**src/rtl/rgb_sched_pkg.sv**
```systemverilog
// Shared types and default sizing for the RGB sequencer scheduler.
// Pure declarations, no timing or flow control.
package rgb_sched_pkg;

    localparam int DEF_NUM_REQ     = 4;
    localparam int DEF_TIMEOUT_MAX = 64;

    typedef enum logic [2:0] {
        IDLE       = 3'd0,
        LAUNCH     = 3'd1,
        WAIT_START = 3'd2,
        RUN        = 3'd3,
        DONE       = 3'd4
    } state_e;

endpackage

```
**src/rtl/rgb_rr_arbiter.sv**
```systemverilog
// Purpose: picks one one-hot winner from req; round-robin from ptr, or fixed lowest-index with RGB_SCHED_FIXED_PRIO_EN.
// Latency: purely combinational, zero cycles.
// Backpressure: none; the caller decides when to sample winner.
module rgb_rr_arbiter
    import rgb_sched_pkg::*;
#(
    parameter int NUM_REQ = DEF_NUM_REQ,
    parameter int PTR_W   = $clog2(DEF_NUM_REQ)
) (
    input  logic [NUM_REQ-1:0] req,
    input  logic [PTR_W-1:0]   ptr,
    output logic [NUM_REQ-1:0] winner
);

`ifdef RGB_SCHED_FIXED_PRIO_EN
    logic unused_ptr;
    assign unused_ptr = ^ptr;

    always_comb begin : fixed_arb
        logic found;
        found  = 1'b0;
        winner = '0;
        for (int i = 0; i < NUM_REQ; i++) begin
            if (!found && req[i]) begin
                winner[i] = 1'b1;
                found     = 1'b1;
            end
        end
    end
`else
    // First pass covers ptr..NUM_REQ-1; the second pass supplies the wrapped winner.
    always_comb begin : rr_arb
        logic found;
        found  = 1'b0;
        winner = '0;
        for (int i = 0; i < NUM_REQ; i++) begin
            if (!found && req[i] && (i >= int'(ptr))) begin
                winner[i] = 1'b1;
                found     = 1'b1;
            end
        end
        for (int i = 0; i < NUM_REQ; i++) begin
            if (!found && req[i]) begin
                winner[i] = 1'b1;
                found     = 1'b1;
            end
        end
    end
`endif

endmodule

```
**src/rtl/rgb_seq_sched.sv**
```systemverilog
// Purpose: shares one RGB sequencer among NUM_REQ requesters (arbitration mode set by RGB_SCHED_FIXED_PRIO_EN).
// Latency: req->grant 1 cycle, last colour low->done 1 cycle, done->next grant >=1 cycle.
// Backpressure: requests wait while busy; a watchdog ends stuck sequences with sticky timeout_err.
module rgb_seq_sched
    import rgb_sched_pkg::*;
#(
    parameter int NUM_REQ     = DEF_NUM_REQ,
    parameter int TIMEOUT_MAX = DEF_TIMEOUT_MAX
) (
    input  logic               clk,
    input  logic               reset_n,
    input  logic [NUM_REQ-1:0] req,
    output logic [NUM_REQ-1:0] grant,
    output logic [NUM_REQ-1:0] done,
    output logic               seq_button,
    input  logic               seq_red,
    input  logic               seq_green,
    input  logic               seq_blue,
    output logic               busy,
    output logic               timeout_err
);

    localparam int PTR_W = $clog2(NUM_REQ);
    localparam int WD_W  = $clog2(TIMEOUT_MAX + 1);
    localparam logic [WD_W-1:0] WD_FIRE = WD_W'(TIMEOUT_MAX - 1);

    state_e               state_q;
    state_e               state_d;
    logic [NUM_REQ-1:0]   grant_d;
    logic [NUM_REQ-1:0]   done_d;
    logic                 button_d;
    logic                 busy_d;
    logic                 err_d;
    logic [WD_W-1:0]      wdog_q;
    logic [WD_W-1:0]      wdog_d;
    logic [NUM_REQ-1:0]   winner;
    logic [PTR_W-1:0]     arb_ptr;
    logic                 any_colour;
    logic                 wd_fire;

    assign any_colour = seq_red | seq_green | seq_blue;
    assign wd_fire    = (wdog_q == WD_FIRE);

`ifdef RGB_SCHED_FIXED_PRIO_EN
    assign arb_ptr = '0;
`else
    logic [PTR_W-1:0] rr_ptr_q;
    logic [PTR_W-1:0] owner_idx;

    assign arb_ptr = rr_ptr_q;

    always_comb begin
        owner_idx = '0;
        for (int i = 0; i < NUM_REQ; i++) begin
            if (grant[i]) owner_idx = PTR_W'(i);
        end
    end

    always_ff @(posedge clk or negedge reset_n) begin
        if (!reset_n) begin
            rr_ptr_q <= '0;
        end else if (state_q == DONE) begin
            rr_ptr_q <= (owner_idx == PTR_W'(NUM_REQ - 1)) ? '0 : owner_idx + PTR_W'(1);
        end
    end
`endif

    rgb_rr_arbiter #(
        .NUM_REQ (NUM_REQ),
        .PTR_W   (PTR_W)
    ) u_arb (
        .req    (req),
        .ptr    (arb_ptr),
        .winner (winner)
    );

    always_comb begin
        state_d = state_q;
        grant_d = grant;
        err_d   = timeout_err;
        case (state_q)
            IDLE: begin
                if (|req) begin
                    state_d = LAUNCH;
                    grant_d = winner;
                end
            end
            LAUNCH: begin
                // Colours are not sampled here: anything still high is left over from before.
                state_d = WAIT_START;
            end
            WAIT_START: begin
                if (wd_fire) begin
                    state_d = DONE;
                    err_d   = 1'b1;
                end else if (any_colour) begin
                    state_d = RUN;
                end
            end
            RUN: begin
                if (wd_fire) begin
                    state_d = DONE;
                    err_d   = 1'b1;
                end else if (!any_colour) begin
                    state_d = DONE;
                end
            end
            DONE: begin
                state_d = IDLE;
                grant_d = '0;
            end
            default: begin
                state_d = IDLE;
                grant_d = '0;
            end
        endcase

        button_d = (state_d == LAUNCH);
        busy_d   = (state_d != IDLE);
        done_d   = (state_d == DONE) ? grant_d : '0;

        wdog_d = wdog_q;
        if (state_d == LAUNCH) begin
            wdog_d = '0;
        end else if (((state_q == WAIT_START) || (state_q == RUN)) && (wdog_q != '1)) begin
            wdog_d = wdog_q + WD_W'(1);
        end
    end

    // Outputs are registered from next-state values so they line up with the state they describe.
    always_ff @(posedge clk or negedge reset_n) begin
        if (!reset_n) begin
            state_q     <= IDLE;
            grant       <= '0;
            done        <= '0;
            seq_button  <= 1'b0;
            busy        <= 1'b0;
            timeout_err <= 1'b0;
            wdog_q      <= '0;
        end else begin
            state_q     <= state_d;
            grant       <= grant_d;
            done        <= done_d;
            seq_button  <= button_d;
            busy        <= busy_d;
            timeout_err <= err_d;
            wdog_q      <= wdog_d;
        end
    end

endmodule

```
**config.mk**
```make
export PLATFORM = ihp-sg13g2
export DESIGN_NAME = rgb_seq_sched
export DESIGN_NICKNAME = d
export VERILOG_FILES = /design/src/rtl/rgb_sched_pkg.sv /design/src/rtl/rgb_rr_arbiter.sv /design/src/rtl/rgb_seq_sched.sv
export SDC_FILE = /design/constraint.sdc
export NUM_CORES = 1
export LEC_CHECK = 0
export BUFFER_PORTS_ARGS = -buffer_cell sg13g2_buf_2
export CORE_AREA = 18 18 81 84
export CTS_BUF_LIST = sg13g2_buf_16
export DETAILED_ROUTE_END_ITERATION = 8
export DIE_AREA = 0 0 99 102
export PLACE_DENSITY = 0.77
export SLEW_MARGIN = 5
export SYNTH_ARGS = -nofsm -noshare
export SYNTH_HDL_FRONTEND = slang
export SYNTH_SLANG_ARGS = --single-unit
```
**constraint.sdc**
```tcl
create_clock -name clk -period 1.46 [get_ports clk]
set_clock_uncertainty 0.05 [all_clocks]
set_input_delay 0.292 -clock clk [delete_from_list [all_inputs] [get_ports clk]]
set_output_delay 0.292 -clock clk [all_outputs]
set_load 0.1 [all_outputs]
```
==> flow_summary.json, run 1 <==
{
  "status": "finished clean",
  "rsz0062_at_grt": "false",
  "drc_errors": 0,
  "layout-drive-gt1-share_pct": 19.9,
  "grt_max_degree": 9,
  "critPathRequiredTime_ps": 1400,
  "routed_wl_um": 3320,
  "drtPass1Iterations": 4,
  "min_from": "wdog_q[2]$_DFFE_PN0P_",
  "drv_fanout": 0,
  "clock_path_buffers": 2,
  "die_w_um": 99,
  "clock-sinks": 23,
  "ir_worst_vdd_mv": 8.43,
  "maxCapViolCount": 0,
  "ios": 20,
  "synth.area.top_cells": "dfrbpq_1 (57%), a21oi_1 (5.5%), nor3_1 (5.5%), nor2b_1 (4.1%), o21ai_1 (3.7%)",
  "cpMaxStageDelayCell": "dfrbpq_1",
  "synthFlopType": "dfrbpq_1",
  "core_area_sq_um": 4010,
  "synth.most_common_cell": "dfrbpq_1",
  "critPathCaptureType": "flop",
  "critPathArrivalTime_ps": 1050,
  "crit_path_start_kind": "flop",
  "die_y_um": 102,
  "cts_buffers": 5,
  "antenna_found_initial": 0,
  "synthesis.nets": 122,
  "crit_path_max_fanout": 5,
  "areaGrowthSynthToFinish_pct": 21.1,
  "min_to": "wdog_q[2]$_DFFE_PN0P_",
  "path_class": "flop to flop",
  "htree_levels": 2,
  "n_antenna_cell": 0,
  "n_tap_cell": 0,
  "whs_path_depth": 2,
  "p_per_area_nw_per_um2": 1060,
  "cp_top_family": "simple AND/OR/NAND/NOR gates",
  "tritoncts": "built",
  "grt_use_metal2_pct": 13.5,
  "grt_pass1_vias": 877,
  "vias": 893,
  "wl_per_cell_um": 23.6,
  "path_buf_inv": 0,
  "drtIter0Drc": 47,
  "rows": 17,
  "grt_use_total_pct": 5.07,
  "cpPeakStageDelay_ps": 220,
  "synth_seq_cells": 23,
  "netlist_instances": 113,
  "cts_hold_buf": 0,
  "portBuffers": 19,
  "fin_tns_setup_ps": 0,
  "synth_area_leader_cell": "dfrbpq_1",
  "cts.repair.resized": 0,
  "relSlewSlack_pct": 89.6,
  "viasPerCell": 6.33,
  "rrSetupSlack_ps": 350,
  "dieArea_sq_um": 10100,
  "globalRoutemetal4Util_pct": 0,
  "hpwl_um": 2570,
  "maxSlewViolCount": 0,
  "cts-root-buf": "buf_16",
  "busiest_layer": "Metal2",
  "ys_top_cells_by_count": "dfrbpq_1 (23), a21oi_1 (12), nor3_1 (12)",
  "reg2reg_depth": 4,
  "placedInstanceArea_sq_um": 2160,
  "gr-usage-metal3_pct": 7.40,
  "setup_violations": 0,
  "avgSynthCellArea_sq_um": 17.5,
  "ys_seq_area_share_pct": 57.1,
  "yosys.cell_types.count": 23,
  "syn_area_sq_um": 1970,
  "grt_pass1_wl_um": 5540,
  "max_freq_ghz": 0.900,
  "nets": 151,
  "finalHoldViolCount": 0,
  "clkTransAtPathRegs_ps": 20,
  "dp.cells": 135,
  "fin_crit_sh_pct": 76.1,
  "hold_class": "flop to flop",
  "place.gp.congestion": 0.492,
  "ant_nets": 0,
  "yosys_warnings": 1,
  "start_util_pct": 49.2,
  "final_area_sq_um": 2390,
  "grt_overflow_total": 0,
  "layout.cells.non_filler": 141,
  "clk_latency_ps": 130,
  "fin_crit_ps": 1110,
  "crit-reg2reg-capture": "done[1]$_DFF_PN0_",
  "leakagePower_nw": 115,
  "critical_path.cell_chain": "nand3_1 -> nor3_2 -> o21ai_1 -> a21oi_1",
  "r2r-start": "wdog_q[0]$_DFFE_PN0P_",
  "cts_setup_buffers": 0,
  "worst_slew_pin_slew_ps": 261,
  "yosysTopAreaCellShare_pct": 57.1
}
==> cells by family after synthesis <==
logic type | synth area share [%]
compound gates | 10.5
xor+xnor | 0.735
buf+inv | 2.57
flops | 57.1
simple gates | 29.1
==> power breakdown <==
part,internal (mW),switching [mW]
clock,0.500,0.178
combinational,0.197,0.418
sequential,1.11,0.124
==> per-layer routing <==
metal / wire (um) / vias to the layer above
Metal5: 0 / -
Metal3: 1390 / 23
Metal2: 1830 / 402
Metal4: 101 / 0
Metal1: - / 468
==> sequential cells by signal, summed over array words and instances (netlist names) <==
name / cells
arb_ptr: 2
grant: 4
seq_button: 1
timeout_err: 1
busy: 1
done: 4
state_q: 3
wdog_q: 7
==> worst min-delay path, delay by kind of cell (launching register included) <==
kind | cells | cell delay (ps)
flip-flops | 1 | 170
AND/OR/NAND/NOR | 2 | 100
==> layout make-up <==
cell class / count / area [sq um]
Clock inverter: 1 / 5.44
Timing Repair Buffer: 24 / 209
Fill cell: 217 / 1620
Multi-Input combinational cell: 83 / 797
Sequential cell: 23 / 1130
Inverter: 5 / 27.2
Clock buffer: 5 / 227
==> per-stage QoR <==
| stage | hold slack, ps | worst slack [ps] | total power [mW] | util [%] |
|---|---|---|---|---|
| 6_report | 253 | 349 | 2.52 | 59.6 |
| 5_1_grt | 272 | 265 | 2.63 | 59.6 |
| 4_1_cts | 249 | 361 | 2.53 | 59.6 |
| 3_5_place_dp | 243 | 221 | 1.85 | 53.8 |
| 3_3_place_gp | 242 | 272 | 1.82 | 53.8 |
| 2_1_floorplan | 228 | 485 | 1.69 | - |
==> cell usage in the layout (no fill, tap or decap), drive strengths merged <==
cell type / count
buf: 29
dfrbpq: 23
nor3: 13
a21oi: 12
nor2b: 9
o21ai: 8
nor2: 8
inv: 6
nand2: 6
nand2b: 4
nand3: 4
nand4: 4
and2: 3
or2: 3
or3: 2
a21o: 2
and4: 2
nor4: 1
nand3b: 1
xor2: 1
==> worst max-delay path by stage <==
stage | start | to | slack, ps | cells past startpoint
finish | wdog_q[0]$_DFFE_PN0P_ | done[1]$_DFF_PN0_ | 350 | 4
global route | wdog_q[0]$_DFFE_PN0P_ | done[3]$_DFF_PN0_ | 270 | 4
CTS | wdog_q[0]$_DFFE_PN0P_ | done[1]$_DFF_PN0_ | 360 | 4
detailed placement | req[3] | wdog_q[1]$_DFFE_PN0P_ | 220 | 6
global placement | req[3] | wdog_q[0]$_DFFE_PN0P_ | 270 | 6
floorplan | grant[1]$_DFF_PN0_ | arb_ptr[0]$_DFFE_PN0P_ | 490 | 3
Note: power is estimated with default switching activity, not from simulation.
==> run 2, diff against run 1 <==
--- a/config.mk
+++ b/config.mk
@@ -6,11 +6,10 @@
 export NUM_CORES = 1
 export LEC_CHECK = 0
 export BUFFER_PORTS_ARGS = -buffer_cell sg13g2_buf_2
-export CORE_AREA = 18 18 81 84
+export CORE_UTILIZATION = 49
 export CTS_BUF_LIST = sg13g2_buf_16
 export DETAILED_ROUTE_END_ITERATION = 8
-export DIE_AREA = 0 0 99 102
-export PLACE_DENSITY = 0.77
+export PLACE_DENSITY = 0.78
 export SLEW_MARGIN = 5
 export SYNTH_ARGS = -nofsm -noshare
 export SYNTH_HDL_FRONTEND = slang
==> constraint.sdc (replaced) <==
create_clock -name clk -period 0.9 [get_ports clk]
set_clock_uncertainty 0.05 [all_clocks]
set_input_delay 0.18 -clock clk [delete_from_list [all_inputs] [get_ports clk]]
set_output_delay 0.18 -clock clk [all_outputs]
set_load 0.1 [all_outputs]
==> run 2 against run 1 <==
- die area is 4.0% lower
- global-route usage up 1.2 points
- setup slack got worse by 440 ps
- largest power group unchanged
- maximum frequency is 12% higher
- the run now ends with setup timing unresolved
- sequential share of layout area is 7.7 points lower
- power increased by 85%
- combinational power rose to 2.5 times the previous value
- critical path depth rose by 1
==> flow_summary.json, run 2 (synthesis results as in run 1) <==
{
  "rsz0062_at_grt": "true",
  "wl_metal4_um": 195,
  "top_regs": "wdog_q: 7 flops, done: 4 flops, grant: 4 flops",
  "r2r-start": "wdog_q[3]$_DFFE_PN0P_",
  "cts_buffers": 5,
  "core_area_sq_um": 3800,
  "worst_slew_pin_slew_ps": 218,
  "maxCapViolCount": 0,
  "pre_cts_slack_ps": -87.9,
  "clock_path_buffers": 2,
  "htree_levels": 2,
  "comb_power_share_pct": 33.5,
  "startpoint": "wdog_q[3]$_DFFE_PN0P_",
  "path_buf_inv": 1,
  "routed_wl_um": 4420,
  "cts-root-buf": "buf_16",
  "cts_hold_buf": 0,
  "placedInstanceArea_sq_um": 2400,
  "hold_ws_ps": 220,
  "tritoncts": "built",
  "start_util_pct": 51.9,
  "cpPeakStageDelay_ps": 190,
  "critical_path.cell_chain": "nand3_1 -> nor3_2 -> o21ai_1 -> buf_4 -> nor2b_1",
  "critPathArrivalTime_ps": 950,
  "grt_overflow_total": 0,
  "clkTransAtPathRegs_ps": 20,
  "crit_path_max_fanout": 4,
  "crit_path_start_kind": "flop",
  "drc_errors": 0,
  "final_area_sq_um": 2900,
  "ant_nets": 0,
  "final_util_pct": 76.3,
  "die_y_um": 98.5,
  "max_freq_ghz": 1.01,
  "p_int_mw": 3.28,
  "drtPass1Iterations": 4,
  "most-common-layout-cells": "buf_1 (30), buf_2 (26), dfrbpq_1 (14), nor3_2 (9), dfrbpq_2 (9)",
  "portBuffers": 19,
  "nets": 189,
  "switching_power_mw": 1.38,
  "p_per_area_nw_per_um2": 1610,
  "final_common_cell": "buf_1",
  "clock-sinks": 23,
  "grt_max_degree": 9,
  "path_class": "flop to flop",
  "dieArea_sq_um": 9700,
  "finalHoldViolCount": 0,
  "pwr-share-seq_pct": 42.2,
  "leakagePower_nw": 83.0,
  "relSlewSlack_pct": 91.3,
  "layout.cells.non_filler": 181,
  "place.gp.congestion": 0.504,
  "antenna_found_initial": 0,
  "status": "finished with violations",
  "drtIter0Drc": 93,
  "layout-drive-gt1-share_pct": 40.3,
  "maxSlewViolCount": 0,
  "dr_wl_metal3_um": 1650,
  "p_clk_share_pct": 24.2,
  "setup_violations": 11,
  "power_switching_share_pct": 29.7,
  "grt_pass1_wl_um": 6410,
  "n_antenna_cell": 0,
  "fin_crit_sh_pct": 110,
  "wl_per_cell_um": 24.4,
  "n_tap_cell": 0,
  "fin_ws_ps": -89.0,
  "grt_pass1_vias": 1036,
  "die_w_um": 98.5,
  "ios": 20,
  "largest_reg_flops": 7,
  "power_mw": 4.66,
  "areaGrowthSynthToFinish_pct": 47.0,
  "critPathRequiredTime_ps": 860,
  "dp.cells": 164,
  "vias": 1110,
  "violations": "setup timing",
  "hpwl_um": 2900,
  "hold_class": "input pin to asynchronous set/reset pin",
  "cp_top_family": "simple AND/OR/NAND/NOR gates",
  "grt_use_total_pct": 6.24,
  "critPathCaptureType": "flop",
  "rows": 16,
  "ir_worst_vdd_mv": 11.1,
  "clk_latency_ps": 130,
  "regMostFlops": "wdog_q",
  "wl_metal2_um": 2580,
  "drv_fanout": 0,
  "fin_tns_setup_ps": -488,
  "viasPerCell": 6.13,
  "cpMaxStageDelayCell": "dfrbpq_2",
  "fin_crit_ps": 989
}
[run 2: repair_timing]
item | 4_1_cts | 5_1_grt
setup buffers | 3 | 6
gates cloned | 0 | 0
pin swaps | 11 | 14
gates resized for setup | 11 | 28
setup endpoints to repair | 14 | 20
[run 2: cell type report]
class | instances | area, sq um
clock buffers | 5 | 227
clock inverters | 3 | 16.3
fillers | 153 | 902
inverters | 5 | 34.5
multi-input cells | 83 | 913
flip-flops and latches | 23 | 1140
repair buffers | 62 | 568
[run 2: power groups by stage]
stage	sequential [mW]	clock, mW	combinational [mW]
after floorplan	2.28	0	0.476
after global placement	1.93	0	1.19
after detailed placement	1.95	0	1.23
after CTS	1.95	1.14	1.29
after global routing	1.99	1.17	1.68
final	1.97	1.13	1.56
[run 2: worst paths after layout]
path	endpoint	slack [ps]	depth (start not counted)
max in group asynchronous	done[2]$_DFF_PN0_	370	2
min in group clk	timeout_err$_DFFE_PN0P_	250	1
worst max-delay path	done[0]$_DFF_PN0_	-90	5
worst min register to register	timeout_err$_DFFE_PN0P_	250	1
worst min-delay path	wdog_q[5]$_DFFE_PN0P_	220	1
worst max register to register	done[0]$_DFF_PN0_	-90	5
[run 2: metal layers]
metal	vias to the layer above	part of all wire (%)	track usage [%]
Metal1	550	-	-
Metal2	512	58	17.4
Metal3	48	37	8.70
Metal4	0	4.4	0
Metal5	-	0	0
